### config.mk
export PLATFORM = ihp-sg13g2
export DESIGN_NAME = shiftreg_in_buf_flat
export DESIGN_NICKNAME = d
export VERILOG_FILES = /design/src/rtl/shiftreg_in_buf_pkg.sv /design/src/rtl/shiftreg_in_buf_if.sv /design/src/rtl/shiftreg_in_fifo.sv /design/src/rtl/shiftreg_in_buf.sv /design/src/flat_wrapper.sv
export SDC_FILE = /design/constraint.sdc
export NUM_CORES = 1
export LEC_CHECK = 0
export ABC_AREA = 1
export BUFFER_PORTS_ARGS = -buffer_cell sg13g2_buf_4
export CAP_MARGIN = 0
export CORE_MARGIN = 20
export CORE_UTILIZATION = 58
export CTS_CLUSTER_SIZE = 8
export DETAILED_ROUTE_END_ITERATION = 12
export PLACE_DENSITY_LB_ADDON = 0.05
export SYNTH_ARGS = -nofsm -noshare
export SYNTH_HDL_FRONTEND = slang
export SYNTH_SLANG_ARGS = --single-unit
export TNS_END_PERCENT = 100
### constraint.sdc
create_clock -name serclk -period 1.45 [get_ports serclk]
set_input_delay 0.145 -clock serclk [delete_from_list [all_inputs] [get_ports serclk]]
set_output_delay 0.145 -clock serclk [all_outputs]
set_load 0.02 [all_outputs]
### src/rtl/shiftreg_in_buf_pkg.sv
// Shared constants and width helpers for the serial-in word buffer.
// Bit-order encodings plus $clog2-based port/pointer widths.
package shiftreg_in_buf_pkg;

  localparam int ORDER_MSB = 1;
  localparam int ORDER_LSB = 0;

  function automatic int cnt_w(input int w);
    return (w > 1) ? $clog2(w) : 1;
  endfunction

  function automatic int lvl_w(input int d);
    return $clog2(d + 1);
  endfunction

  function automatic int ptr_w(input int d);
    return (d > 1) ? $clog2(d) : 1;
  endfunction

endpackage

### src/rtl/shiftreg_in_buf_if.sv
// Output word stream of the serial-in buffer.
// Master presents words; slave accepts them with out_ready.
interface shiftreg_in_buf_if #(
  parameter int WIDTH = 8
);
  logic [WIDTH-1:0] out_data;
  logic             out_valid;
  logic             out_ready;

  modport master (
    output out_data,
    output out_valid,
    input  out_ready
  );

  modport slave (
    input  out_data,
    input  out_valid,
    output out_ready
  );
endinterface

### src/rtl/shiftreg_in_fifo.sv
// Small word FIFO behind the shift register.
// A push into a full FIFO succeeds only when a pop frees a slot on the same edge.
module shiftreg_in_fifo
  import shiftreg_in_buf_pkg::*;
#(
  parameter int WIDTH = 8,
  parameter int DEPTH = 4
) (
  input  logic                     clk,
  input  logic                     rst_n,
  input  logic                     push,
  input  logic [WIDTH-1:0]         wdata,
  input  logic                     pop,
  output logic [WIDTH-1:0]         rdata,
  output logic                     full,
  output logic                     empty,
  output logic [lvl_w(DEPTH)-1:0]  level
);

  localparam int PW = ptr_w(DEPTH);
  localparam int LW = lvl_w(DEPTH);

  logic [WIDTH-1:0] mem_q [DEPTH];
  logic [WIDTH-1:0] mem_d [DEPTH];
  logic [PW-1:0]    wptr_q, wptr_d;
  logic [PW-1:0]    rptr_q, rptr_d;
  logic [LW-1:0]    cnt_q, cnt_d;
  logic             wr, rd;

  assign full  = (cnt_q == LW'(DEPTH));
  assign empty = (cnt_q == '0);
  assign level = cnt_q;
  // Gate the head so an empty buffer always shows zero
  assign rdata = empty ? '0 : mem_q[rptr_q];

  always_comb begin
    rd     = pop & ~empty;
    wr     = push & (~full | rd);
    mem_d  = mem_q;
    wptr_d = wptr_q;
    rptr_d = rptr_q;
    if (wr) begin
      mem_d[wptr_q] = wdata;
      wptr_d        = wptr_q + PW'(1);
    end
    if (rd) rptr_d = rptr_q + PW'(1);
    cnt_d = cnt_q + LW'(wr) - LW'(rd);
  end

  always_ff @(posedge clk) begin
    if (!rst_n) begin
      wptr_q <= '0;
      rptr_q <= '0;
      cnt_q  <= '0;
    end else begin
      wptr_q <= wptr_d;
      rptr_q <= rptr_d;
      cnt_q  <= cnt_d;
    end
  end

  always_ff @(posedge clk) begin
    mem_q <= mem_d;
  end

endmodule

### src/rtl/shiftreg_in_buf.sv
// Serial-to-parallel receiver with framing, bit count and buffered output.
// Completed words go to a FIFO; words that find it full are dropped and flagged.
module shiftreg_in_buf
  import shiftreg_in_buf_pkg::*;
#(
  parameter int WIDTH     = 8,
  parameter int DEPTH     = 4,
  parameter int MSB_FIRST = ORDER_MSB
) (
  input  logic                     serclk,
  input  logic                     reset_n,
  input  logic                     ser_in,
  input  logic                     enable,
  input  logic                     frame_start,
  input  logic                     clear_overrun,
  output logic [lvl_w(DEPTH)-1:0]  level,
  output logic [cnt_w(WIDTH)-1:0]  bit_cnt,
  output logic                     overrun,
  shiftreg_in_buf_if.master        bus
);

  localparam int CW = cnt_w(WIDTH);

  logic [WIDTH-1:0] sr_q, sr_d, sr_base;
  logic [CW-1:0]    cnt_q, cnt_d, cnt_base;
  logic             ov_q, ov_d;
  logic             push, pop, full, empty;

  always_comb begin
    sr_base  = frame_start ? '0 : sr_q;
    cnt_base = frame_start ? '0 : cnt_q;
    sr_d     = sr_base;
    cnt_d    = cnt_base;
    push     = 1'b0;
    if (enable) begin
      if (MSB_FIRST == ORDER_MSB) sr_d = {sr_base[WIDTH-2:0], ser_in};
      else                        sr_d = {ser_in, sr_base[WIDTH-1:1]};
      if (cnt_base == CW'(WIDTH - 1)) begin
        cnt_d = '0;
        push  = 1'b1;
      end else begin
        cnt_d = cnt_base + CW'(1);
      end
    end
  end

  assign pop = bus.out_valid & bus.out_ready;

  // Set beats clear when a drop coincides with clear_overrun
  always_comb begin
    ov_d = ov_q;
    if (clear_overrun)       ov_d = 1'b0;
    if (push & full & ~pop)  ov_d = 1'b1;
  end

  always_ff @(posedge serclk) begin
    if (!reset_n) begin
      sr_q  <= '0;
      cnt_q <= '0;
      ov_q  <= 1'b0;
    end else begin
      sr_q  <= sr_d;
      cnt_q <= cnt_d;
      ov_q  <= ov_d;
    end
  end

  shiftreg_in_fifo #(
    .WIDTH (WIDTH),
    .DEPTH (DEPTH)
  ) u_fifo (
    .clk   (serclk),
    .rst_n (reset_n),
    .push  (push),
    .wdata (sr_d),
    .pop   (pop),
    .rdata (bus.out_data),
    .full  (full),
    .empty (empty),
    .level (level)
  );

  assign bus.out_valid = ~empty;
  assign bit_cnt       = cnt_q;
  assign overrun       = ov_q;

endmodule

### src/flat_wrapper.sv
// flat-port wrapper written by rule: the top's interface ports become plain ports
module shiftreg_in_buf_flat import shiftreg_in_buf_pkg::*;
#(
  parameter int WIDTH     = 8,
  parameter int DEPTH     = 4,
  parameter int MSB_FIRST = ORDER_MSB
)
  (serclk, reset_n, ser_in, enable, frame_start, clear_overrun, level, bit_cnt, overrun, bus_out_data, bus_out_valid, bus_out_ready);
  shiftreg_in_buf_if #(.WIDTH(WIDTH)) bus_i ();
  input  logic serclk;
  input  logic reset_n;
  input  logic ser_in;
  input  logic enable;
  input  logic frame_start;
  input  logic clear_overrun;
  output logic [lvl_w(DEPTH)-1:0] level;
  output logic [cnt_w(WIDTH)-1:0] bit_cnt;
  output logic overrun;
  output wire logic [$bits(bus_i.out_data)-1:0] bus_out_data;
  output wire logic [$bits(bus_i.out_valid)-1:0] bus_out_valid;
  input wire logic [$bits(bus_i.out_ready)-1:0] bus_out_ready;
  assign bus_out_data = bus_i.out_data;
  assign bus_out_valid = bus_i.out_valid;
  assign bus_i.out_ready = bus_out_ready;
  shiftreg_in_buf #(.WIDTH(WIDTH), .DEPTH(DEPTH), .MSB_FIRST(MSB_FIRST)) u_core (.serclk(serclk), .reset_n(reset_n), .ser_in(ser_in), .enable(enable), .frame_start(frame_start), .clear_overrun(clear_overrun), .level(level), .bit_cnt(bit_cnt), .overrun(overrun), .bus(bus_i));
endmodule
After elaboration in Yosys (flattened, before gate mapping):

Index checks and enable logic that the tools add are counted.

* flip-flop bits (word level): 51
* input port bits: 7
* output and inout bits: 16
* logic and storage cells: 50

* $add $sub $neg: 5
* magnitude comparators: 3
* eq/ne operators: 2
* muxes and demuxes: 16
* bitwise logic cells: 11
* reduce and logical (&&, ||, !) cells: 3

Operators by type and width (number)
* two-way mux 8 bit: 6
* bitwise mux 32 bit: 1
* binary-select mux 8 bit (select 2 bit): 1
* demux 8 bit (select 2 bit): 1
* two-way mux 3 bit: 3
* equality test 3 bit, second input constant: 2
* >= comparator 3 bit, second input constant: 2
* NOT 2 -> 3 bit: 2
* bitwise AND 1 bit: 5
* adder 2 x 1 -> 2 bit, second input constant: 2
* two-way mux 1 bit: 4
* adder 3 x 1 -> 3 bit: 1
* adder 3 x 1 -> 3 bit, second input constant: 1
* zero test 3 bit: 1
* less-than comparator 3 x 1 -> 1 bit, second input constant: 1
* NOT 1 bit: 3
* subtractor 3 x 1 -> 3 bit: 1
* nonzero test 2 bit: 1
* logical AND 1 bit: 1
* OR 1 bit: 1

Longest topological paths before layout:

Gate-level depths: netlist of the first run.

* word-level depth: 8
* gate-level depth with buffers: 11
* depth with buffers taken out: 10

Cells and area by module:

From an unflattened synthesis of the first run, not the netlist that was laid out.

* cell total of the unflattened synthesis: 292
* area, all modules: 4514.2 µm²

Modules (own cells, without submodules)
* shiftreg_in_fifo: instances 1, cells each 227, area each 3463.7 µm², seq. area each 1910.6 µm²
* shiftreg_in_buf: instances 1, cells each 65, area each 1050.5 µm², seq. area each 587.9 µm²

Worst setup path after synthesis of the first run:

No wires, ideal clock.

* path kind: reg-to-reg
* start: register u_core.cnt_q[0] (netlist: u_core.bit_cnt[0])
* end: register u_core.u_fifo.mem_q[24] in the netlist's numbering
* library setup time: 0.122 ns
* arrival time: 1.084 ns
* data required time: 1.328 ns
* slack: 0.244 ns
* cell stages (with the launch flop): 10
* path buffers: 1
* period minus slack after synthesis: 1.206 ns
* cell sequence: dfrbpq_1 > nand3_1 > nor3_2 > inv_2 > nor2b_2 > inv_2 > nor3_2 > buf_8 > nor2_2 > a21oi_2

* cells in the longest elaborated chain, start to end: 5

Ends and longest elaborated chain
* start: declaration: line shiftreg_in_buf.sv:25 `logic [CW-1:0] cnt_q, cnt_d, cnt_base;`
* start signal: assignment: line shiftreg_in_buf.sv:63 `cnt_q <= cnt_d;`
* two-way mux 3 bit: line shiftreg_in_buf.sv:31 `cnt_base = frame_start ? '0 : cnt_q;`
* equality test 3 bit: line shiftreg_in_buf.sv:38 `if (cnt_base == CW'(WIDTH - 1)) begin`
* two-way mux 1 bit: line shiftreg_in_buf.sv:38
* two-way mux 1 bit: line shiftreg_in_buf.sv:35 `if (enable) begin`
* bitwise AND 1 bit: line shiftreg_in_fifo.sv:38 `wr = push & (~full | rd);`
* end signal: assignment: line shiftreg_in_fifo.sv:63 `mem_q <= mem_d;`
* end: declaration: line shiftreg_in_fifo.sv:23 `logic [WIDTH-1:0] mem_q [DEPTH];`

No other way between the ends.
A chain may end at the register's enable or synchronous reset.

Final worst setup path of the first run:

* start: register u_core.u_fifo.rptr_q[0]
* end: output bus_out_data[7]

* cells in the longest elaborated chain, start to end: 5

Ends and longest elaborated chain
* start: declaration: line shiftreg_in_fifo.sv:26 `logic [PW-1:0] rptr_q, rptr_d;`
* start signal: assignment: line shiftreg_in_fifo.sv:57 `rptr_q <= rptr_d;`
* NOT 2 -> 3 bit (implied by the code): line shiftreg_in_fifo.sv:34 `assign rdata = empty ? '0 : mem_q[rptr_q];`
* binary-select mux 8 bit (select 2 bit): line shiftreg_in_fifo.sv:34
* two-way mux 8 bit (implied by the code) (2 in series): line shiftreg_in_fifo.sv:34
* two-way mux 8 bit: line shiftreg_in_fifo.sv:34
* end: declaration: line flat_wrapper.sv:19 `output wire logic [$bits(bus_i.out_data)-1:0] bus_out_data;`

No other way between the ends. The select of a mux whose other input is x is not followed.

==> results of run 1 <==
## worst paths after layout
check | end | cells past startpoint
max | bus_out_data[7] | 6
min reg2reg | u_core.u_fifo.mem_q[9]$_DFFE_PP_ | 2
min | u_core.u_fifo.level[2]$_SDFF_PN0_ | 3
max reg2reg | u_core.u_fifo.mem_q[2]$_DFFE_PP_ | 9
## kinds of logic (layout without fill, tap and decap cells)
| kind of cell | after synthesis | after routing |
|---|---|---|
| AND/OR/NAND/NOR | 84 | 84 |
| flip-flops | 51 | 51 |
| XOR/XNOR | 1 | 1 |
| other | 1 | 51 |
| buffers and inverters | 58 | 101 |
| AO/OA/AOI/OAI | 93 | 93 |
## synthesized netlist by cell type (all sizes together)
| library cell | number |
|---|---|
| a21oi | 51 |
| a22oi | 1 |
| buf | 11 |
| dfrbpq | 51 |
| inv | 47 |
| nand2 | 26 |
| nand2b | 2 |
| nand3 | 5 |
| nor2 | 35 |
| nor2b | 5 |
| nor3 | 11 |
| o21ai | 41 |
| tiehi | 1 |
| xnor2 | 1 |
## final cells by class
cell class	instances	area (µm²)	area share
sequential	51	2500	0.469
multi-input combinational	178	1580	0.297
timing repair buffer	40	457	0.0858
tie	51	370	0.0695
inverter	47	265	0.0497
clock buffer	9	131	0.0245
clock inverter	5	27.2	0.00511
## state kept, by name, summed over array words and instances, names as in the netlist
signal,cells
u_core.u_fifo.mem_q,32
u_core.sr_q,8
u_core.bit_cnt,3
u_core.u_fifo.level,3
u_core.u_fifo.rptr_q,2
u_core.u_fifo.wptr_q,2
u_core.overrun,1
## worst min-delay path, cell delays in order
cell and delay [ns]:
buf_4 0.06, nand2_1 0.04, nor2b_1 0.03
## per-stage QoR
stage	utilization	setup WS (ns)	TNS, ns	std cells	area [µm²]
final	0.730	0.114	0	381	5330
after global routing	0.730	-0.000539	-0.000539	381	5330
after CTS	0.729	0.108	0	381	5320
after detailed placement	0.707	0.108	0	367	5170
after global placement	0.707	0.184	0	367	5170
after floorplan	-	0.244	0	338	4880
## power by group through the flow
stage	Sequential (W)	Combinational, W	Clock (W)
floorplan	0.00196	0.000332	0
global placement	0.00196	0.000562	0
detailed placement	0.00196	0.000568	0
CTS	0.00194	0.000569	0.000553
global route	0.00194	0.000631	0.000600
finish	0.00194	0.000569	0.000540
## metal layers
metal | wire length, µm | track usage
Metal5 | 0 | 0
Metal4 | 93 | 0
Metal3 | 3050 | 0.102
Metal2 | 3770 | 0.150
==> results.sh, run 1 <==
export IMPL_coreArea_um2=7300
export IMPL_drv_fanout=0
export IMPL_ys_types=22
export IMPL_gr_total_overflow=0
export IMPL_cts_root_buffer="buf_4"
export IMPL_hp_class="input pin to flop"
export IMPL_layout_common_cells="dfrbpq_1, tiehi, inv_1, a21oi_1, o21ai_1"
export IMPL_setup_worst_path_class="flop to primary output"
export IMPL_ctsHoldBuffers=0
export IMPL_floorplan_initialDensity=0.618
export IMPL_drt_iter0_drc=76
export IMPL_synth_comb_area_leader="compound AO/OA/AOI/OAI gates"
export IMPL_syn_avg_cell_area_um2=15.7
export IMPL_r2r_start="u_core.bit_cnt[0]$_SDFF_PN0_"
export IMPL_synthMuxAreaShare=0
export IMPL_cts_repair_resized=0
export IMPL_fp_row_count=22
export IMPL_antenna_found_initial=0
export IMPL_ys_seq_elements=51
export IMPL_hold_viol=0
export IMPL_r2r_setup_slack_ns=0.14
export IMPL_fillers=337
export IMPL_drv_cap=0
export IMPL_critical_path_top_delay_family="buffers and inverters"
export IMPL_synth_compound_area_frac=0.190
export IMPL_grt_start_max_net_pins=9
export IMPL_max_clock_freq_mhz=749
export IMPL_skew_ns=0.00317
export IMPL_grt_usage=0.0616
export IMPL_synth_seq_area_share=0.554
export IMPL_clock_sinks=51
export IMPL_antennaDiodeCount=0
export IMPL_leakage_nw=152
export IMPL_arrival_ns=1.19
export IMPL_switching_share=0.225
export IMPL_p_switching_w=0.000686
export IMPL_routed_wl_um=6920
export IMPL_die_w_um=128
export IMPL_cp_end_kind="primary output"
export IMPL_grt_pass1_wl_um=11300
export IMPL_relSlewSlack=0.917
export IMPL_powerDensity_nw_per_um2=572
export IMPL_hpwl_um=5520
export IMPL_cts_buffer_depth=2
export IMPL_vias=1957
export IMPL_pwr_share_seq=0.636
export IMPL_well_tap_count=0
export IMPL_min_period_over_period=0.921
export IMPL_synth_xor_area_frac=0.00322
export IMPL_peakVddDrop_mv=4.38
export IMPL_pwr_share_clk=0.177
export IMPL_synthCells=288
export IMPL_report_final_slew_viol_count=0
export IMPL_fp_dieH_um=128
export IMPL_finalPower_w=0.00305
export IMPL_p_comb_frac=0.187
export IMPL_fin_hold_ws_ns=0.0814
export IMPL_worstHoldStart="reset_n"
export IMPL_grt_pass1_vias=2052
export IMPL_critPathLaunch="u_core.u_fifo.rptr_q[0]$_SDFFE_PN0P_"
export IMPL_p_int_w=0.00236
export IMPL_worst_pin_slew_ns=0.209
export IMPL_tritoncts="built"
export IMPL_outcome="finished clean"
export IMPL_cts_clk_slew_worst_paths_ns=0.05
export IMPL_yosysTopAreaCell="dfrbpq_1"
export IMPL_crit_slowest_cell="dfrbpq_1"
export IMPL_port_buffers=22
export IMPL_setup_viol=0
export IMPL_place_gp_congestion=0.475
export IMPL_drive_above_1_share=0.139
export IMPL_die_area_um2=16400
export IMPL_h_tree_depth=3
export IMPL_synthTopCellsByArea="dfrbpq_1, a21oi_1, o21ai_1, inv_1, nor2_1"
export IMPL_synth_simple_area_share=0.157
export IMPL_crit_chain="inv_1 > buf_1 > a21oi_1 > o21ai_1 > a21oi_1 > buf_4"
export IMPL_rsz0062_at_grt="true"
export IMPL_cts_inserted_buffers=9
export IMPL_yosysWarnings=1
export IMPL_crit_buf_inv=3
export IMPL_syn_to_final_growth_pct=18.1
export IMPL_remaining_drc_errors=0
export IMPL_post_cts_repair_setup_buffers=0
export IMPL_netlist_area_leader_share=0.554
export IMPL_cp_slowest_stage_delay_ns=0.25
export IMPL_drt_pre_antenna_iters=4
export IMPL_cp_required_ns=1.31
export IMPL_crit_top_cell="a21oi_1"
export IMPL_finalCriticalPeriod_ns=1.34
export IMPL_clock_latency_ns=0.22
export IMPL_synth_area_um2=4510
export IMPL_start_kind="flop"
export IMPL_nets=385
export IMPL_ios=23
export IMPL_path_max_fanout=8
export IMPL_routed_via_density=5.14
export IMPL_ant_nets=0
export IMPL_wl_per_cell_um=18.1
Note: power is estimated with default switching activity, not from simulation.
==> inputs of run 2 (changes only) <==
==> constraint.sdc (replaced) <==
create_clock -name serclk -period 1.45 [get_ports serclk]
set_input_delay 0.145 -clock serclk [delete_from_list [all_inputs] [get_ports serclk]]
set_output_delay 0.145 -clock serclk [all_outputs]
set_load 0.1 [all_outputs]
==> run 2 against run 1 <==
- final area is 1.4% higher
- register-to-register slack got worse by 0.02 ns
- clock power up 5.4%
- first-iteration DRC count rose by 20%
- clock skew grew 0.0015 ns
- power rose by 14%
- critical path type is now flop to flop
- largest cell class unchanged
==> results.sh, run 2 (synthesized netlist as in run 1, its figures left out) <==
export IMPL_outcome="finished clean"
export IMPL_wl_per_cell_um=19.9
export IMPL_clock_sinks=51
export IMPL_place_gp_congestion=0.487
export IMPL_start_kind="flop"
export IMPL_cp_end_kind="flop"
export IMPL_worst_pin_slew_ns=0.230
export IMPL_metal4_length_um=236
export IMPL_grt_pass1_vias=2044
export IMPL_path_max_fanout=8
export IMPL_peakVddDrop_mv=4.60
export IMPL_drv_fanout=0
export IMPL_setup_viol=0
export IMPL_min_period_over_period=0.919
export IMPL_leakage_nw=146
export IMPL_max_clock_freq_mhz=751
export IMPL_layout_common_cells="tiehi, inv_1, dfrbpq_1"
export IMPL_grt_usage=0.0687
export IMPL_fin_util=0.740
export IMPL_hpwl_um=6030
export IMPL_cts_inserted_buffers=9
export IMPL_coreArea_um2=7300
export IMPL_powerDensity_nw_per_um2=642
export IMPL_tritoncts="built"
export IMPL_port_buffers=22
export IMPL_die_area_um2=16400
export IMPL_layout_cells_non_filler=383
export IMPL_drt_iter0_drc=91
export IMPL_fp_dieH_um=128
export IMPL_floorplan_initialDensity=0.618
export IMPL_antenna_found_initial=0
export IMPL_routed_wl_um=7620
export IMPL_rsz0062_at_grt="false"
export IMPL_hold_viol=0
export IMPL_largest_register_ffs=32
export IMPL_skew_ns=0.00470
export IMPL_wl_metal3_um=3210
export IMPL_clock_latency_ns=0.23
export IMPL_die_w_um=128
export IMPL_final_common_cell="tiehi"
export IMPL_cts_buffer_depth=2
export IMPL_cts_clk_slew_worst_paths_ns=0.05
export IMPL_placed_cells=367
export IMPL_ant_nets=0
export IMPL_syn_to_final_growth_pct=19.7
export IMPL_cp_required_ns=1.56
export IMPL_fillers=341
export IMPL_cts_root_buffer="buf_4"
export IMPL_h_tree_depth=3
export IMPL_well_tap_count=0
export IMPL_ios=23
export IMPL_vias=1978
export IMPL_grt_start_max_net_pins=9
export IMPL_gr_total_overflow=0
export IMPL_relSlewSlack=0.908
export IMPL_wl_metal2_um=4170
export IMPL_fin_area_um2=5400
export IMPL_reg_top3="u_core.u_fifo.mem_q (32), u_core.sr_q (8)"
export IMPL_drv_cap=0
export IMPL_setup_worst_path_class="flop to flop"
export IMPL_arrival_ns=1.44
export IMPL_fp_row_count=22
export IMPL_nets=385
export IMPL_remaining_drc_errors=0
export IMPL_hp_class="input pin to flop"
export IMPL_routed_via_density=5.16
export IMPL_finalCriticalPeriod_ns=1.33
export IMPL_antennaDiodeCount=0
export IMPL_drive_above_1_share=0.178
export IMPL_drt_pre_antenna_iters=4
export IMPL_largest_register="u_core.u_fifo.mem_q"
export IMPL_ctsHoldBuffers=0
export IMPL_place_area_um2=5220
export IMPL_grt_pass1_wl_um=12300
export IMPL_report_final_slew_viol_count=0
-- run 2: cell types whose count changed in the layout (fill, tap and decap cells not counted), sizes merged --
cell,change
buf,+2
-- run 2: path summary, 6_finish.rpt --
kind	from	end	slack [ns]	depth (start not counted)
setup reg to reg	u_core.bit_cnt[0]$_SDFF_PN0_	u_core.u_fifo.mem_q[21]$_DFFE_PP_	0.12	9
hold / removal	reset_n	u_core.u_fifo.level[1]$_SDFF_PN0_	0.07	3
hold reg to reg	u_core.u_fifo.mem_q[11]$_DFFE_PP_	u_core.u_fifo.mem_q[11]$_DFFE_PP_	0.31	2
setup / recovery	u_core.bit_cnt[0]$_SDFF_PN0_	u_core.u_fifo.mem_q[21]$_DFFE_PP_	0.12	9
-- run 2: area by class of cell --
class / instances / area [µm²] / area share
Clock buffer: 11 / 145 / 0.0269
Clock inverter: 5 / 27.2 / 0.00504
Inverter: 47 / 269 / 0.0497
Multi-Input combinational cell: 178 / 1630 / 0.302
Sequential cell: 51 / 2510 / 0.464
Tie cell: 51 / 370 / 0.0685
Timing Repair Buffer: 40 / 454 / 0.0839
-- run 2: critical path, stage by stage, from the launching register on --
cell and delay [ns]:
dfrbpq_2 0.21, nand3_1 0.14, nor3_2 0.17, inv_2 0.05
nor2b_2 0.09, nand2_2 0.09, nor2_2 0.17, buf_1 0.17
nand2_1 0.07, o21ai_1 0.04
-- run 2: report_power, final --
part,internal [W],switching [W]
Sequential,0.00191,0.0000400
Combinational,0.000240,0.000713
Clock,0.000255,0.000314
Total,0.00240,0.00107
-- run 2: routing by layer --
layer | track usage | share of wire | up-vias
Metal2 | 0.175 | 0.55 | 847
Metal1 | - | - | 1103
Metal5 | 0 | 0 | -
Metal3 | 0.106 | 0.42 | 28
Metal4 | 0.00320 | 0.031 | 0
-- run 2: through the flow --
step           power (W)  hold WS [ns]  setup slack [ns]  setup TNS [ns]
4_1_cts          0.00348        0.0631            0.0734               0
3_3_place_gp     0.00291         0.292             0.139               0
3_5_place_dp     0.00293         0.297             0.104               0
6_report         0.00347        0.0716             0.118               0
5_1_grt          0.00362        0.0439           0.00745               0
2_1_floorplan    0.00267         0.231           -0.0194          -0.155
-- run 2: timing repair --
item	in CTS	in global routing
setup buffers	0	0
resized for setup	0	4
endpoints found under the setup margin	0	8
==> inputs of run 3 (changes only) <==
--- a/config.mk
+++ b/config.mk
@@ -10,6 +10,7 @@
 export CAP_MARGIN = 0
 export CORE_MARGIN = 20
 export CORE_UTILIZATION = 58
+export CTS_BUF_LIST = sg13g2_buf_16
 export CTS_CLUSTER_SIZE = 8
 export DETAILED_ROUTE_END_ITERATION = 12
 export PLACE_DENSITY_LB_ADDON = 0.05
==> run 3 against run 2 <==
- combinational power about the same
- sequential cell count stayed put
- largest cell class unchanged
- sequential power barely moved
- core utilization rose by 3.7 points
- final cell count did not move
- critical endpoint is now u_core.u_fifo.mem_q[19]$_DFFE_PP_
- register-to-register slack hardly changed
- non-clock buffer count unchanged
- worst hold slack gained 0.079 ns
==> results.sh, run 3 (synthesized netlist as in run 1, its figures left out) <==
export IMPL_fillers=321
export IMPL_place_area_um2=5220
export IMPL_drive_above_1_share=0.167
export IMPL_powerDensity_nw_per_um2=749
export IMPL_place_gp_congestion=0.487
export IMPL_hold_viol=0
export IMPL_worstHoldPathCells=3
export IMPL_antenna_found_initial=0
export IMPL_start_kind="flop"
export IMPL_tns_ns=0
export IMPL_worstHoldStart="reset_n"
export IMPL_h_tree_depth=3
export IMPL_cts_repair_resized=0
export IMPL_min_period_over_period=0.918
export IMPL_ctsHoldBuffers=0
export IMPL_routed_wl_um=7700
export IMPL_ios=23
export IMPL_crit_chain="nand3_1 > nor3_2 > inv_2 > nor2b_2 > nand2_2 > nor2_2 > buf_1 > nand2_1 > o21ai_1"
export IMPL_setup_worst_path_class="flop to flop"
export IMPL_report_final_slew_viol_count=0
export IMPL_multi_input_comb_area_um2=1630
export IMPL_outcome="finished clean"
export IMPL_die_w_um=128
export IMPL_die_area_um2=16400
export IMPL_finalPower_w=0.00424
export IMPL_grt_pass1_vias=2064
export IMPL_layout_common_cells="inv_1, tiehi, dfrbpq_1"
export IMPL_r2r_end="u_core.u_fifo.mem_q[19]$_DFFE_PP_"
export IMPL_vias=2024
export IMPL_tritoncts="built"
export IMPL_seq_area_um2=2510
export IMPL_peakVddDrop_mv=13.2
export IMPL_drv_fanout=0
export IMPL_r2r_start="u_core.bit_cnt[0]$_SDFF_PN0_"
export IMPL_floorplan_initialDensity=0.618
export IMPL_r2r_setup_slack_ns=0.12
export IMPL_drt_pre_antenna_iters=4
export IMPL_cts_clk_slew_worst_paths_ns=0.02
export IMPL_worstRegToRegCells=9
export IMPL_relSlewSlack=0.875
export IMPL_setup_viol=0
export IMPL_hpwl_um=6030
export IMPL_antennaDiodeCount=0
export IMPL_layout_cells_non_filler=383
export IMPL_port_buffers=22
export IMPL_cp_slowest_stage_delay_ns=0.19
export IMPL_crit_buf_inv=2
export IMPL_cts_buffer_depth=2
export IMPL_grt_start_max_net_pins=9
export IMPL_clock_latency_ns=0.16
export IMPL_worst_pin_slew_ns=0.314
export IMPL_gr_total_overflow=0
export IMPL_fp_dieH_um=128
export IMPL_crit_slowest_cell="dfrbpq_2"
export IMPL_drt_iter0_drc=95
export IMPL_drv_cap=0
export IMPL_cts_inserted_buffers=9
export IMPL_cts_root_buffer="buf_16"
export IMPL_cp_required_ns=1.48
export IMPL_fin_area_um2=5670
export IMPL_hp_class="input pin to flop"
export IMPL_cp_end_kind="flop"
export IMPL_largest_register_ffs=32
export IMPL_clock_sinks=51
export IMPL_grt_pass1_wl_um=12500
export IMPL_hold_path_endpoint="u_core.u_fifo.level[1]$_SDFF_PN0_"
export IMPL_rsz0062_at_grt="false"
export IMPL_ant_nets=0
export IMPL_coreArea_um2=7300
export IMPL_reg_top3="u_core.u_fifo.mem_q (32), u_core.sr_q (8)"
export IMPL_syn_to_final_growth_pct=25.7
export IMPL_wl_per_cell_um=20.1
export IMPL_nets=385
export IMPL_max_clock_freq_mhz=752
export IMPL_fin_util=0.776
export IMPL_grt_usage=0.0682
export IMPL_well_tap_count=0
export IMPL_routed_via_density=5.28
export IMPL_path_max_fanout=8
export IMPL_remaining_drc_errors=0
export IMPL_placed_cells=367
export IMPL_finalCriticalPeriod_ns=1.33
export IMPL_arrival_ns=1.36
export IMPL_fp_row_count=22
export IMPL_critical_path_top_delay_family="simple AND/OR/NAND/NOR gates"
export IMPL_largest_register="u_core.u_fifo.mem_q"
export IMPL_post_cts_repair_setup_buffers=0
export IMPL_leakage_nw=139
export IMPL_skew_ns=0.00212
## run 3: cell types whose count changed in the layout (fill, tap and decap cells not counted)
| cell | change |
|---|---|
| dfrbpq_1 | +1 |
| inv_2 | -2 |
| buf_4 | -9 |
| buf_1 | -1 |
| dfrbpq_2 | -1 |
| buf_2 | -1 |
| buf_16 | +9 |
| inv_1 | +4 |
## run 3: area by class of cell
cell class                      instances  share of cell area
Sequential cell                        51               0.442
Tie cell                               51              0.0653
Clock buffer                            9              0.0720
Multi-Input combinational cell        178               0.288
Timing Repair Buffer                   40              0.0797
Clock inverter                          7             0.00672
Inverter                               47              0.0467
## run 3: tightest hold or removal path: stages
cell	delay [ns]
buf_4	0.06
o21ai_1	0.04
a21oi_1	0.03
## run 3: where the power goes
part | switching (W) | total (W) | internal [W]
clock | 0.000415 | 0.00133 | 0.000916
sequential | 0.0000390 | 0.00196 | 0.00192
combinational | 0.000717 | 0.000954 | 0.000237
total | 0.00117 | 0.00424 | 0.00307
## run 3: worst max path at each step
stage / startpoint / end / slack, ns / depth (start not counted)
3_3_place_gp: frame_start / u_core.u_fifo.mem_q[22]$_DFFE_PP_ / 0.14 / 11
4_1_cts: u_core.bit_cnt[0]$_SDFF_PN0_ / u_core.u_fifo.mem_q[19]$_DFFE_PP_ / 0.14 / 9
3_5_place_dp: frame_start / u_core.u_fifo.mem_q[18]$_DFFE_PP_ / 0.10 / 11
5_1_grt: u_core.u_fifo.rptr_q[0]$_SDFFE_PN0P_ / bus_out_data[1] / 0.01 / 6
2_1_floorplan: u_core.u_fifo.level[0]$_SDFF_PN0_ / bus_out_data[0] / -0.02 / 4
6_report: u_core.bit_cnt[0]$_SDFF_PN0_ / u_core.u_fifo.mem_q[19]$_DFFE_PP_ / 0.12 / 9
## run 3: through the flow
step                hold slack [ns]  setup WS (ns)
floorplan                     0.231        -0.0194
global route                  0.147         0.0146
finish                        0.150          0.120
CTS                           0.145          0.137
global placement              0.292          0.139
detailed placement            0.297          0.104
## run 3: per-layer routing
layer,routed length (µm),global-route usage,share of wire,vias to the layer above
Metal1,-,-,-,1109
Metal2,4440,0.177,0.58,887
Metal3,3150,0.103,0.41,28
Metal4,113,0.00204,0.015,0
Metal5,0,0,0,-
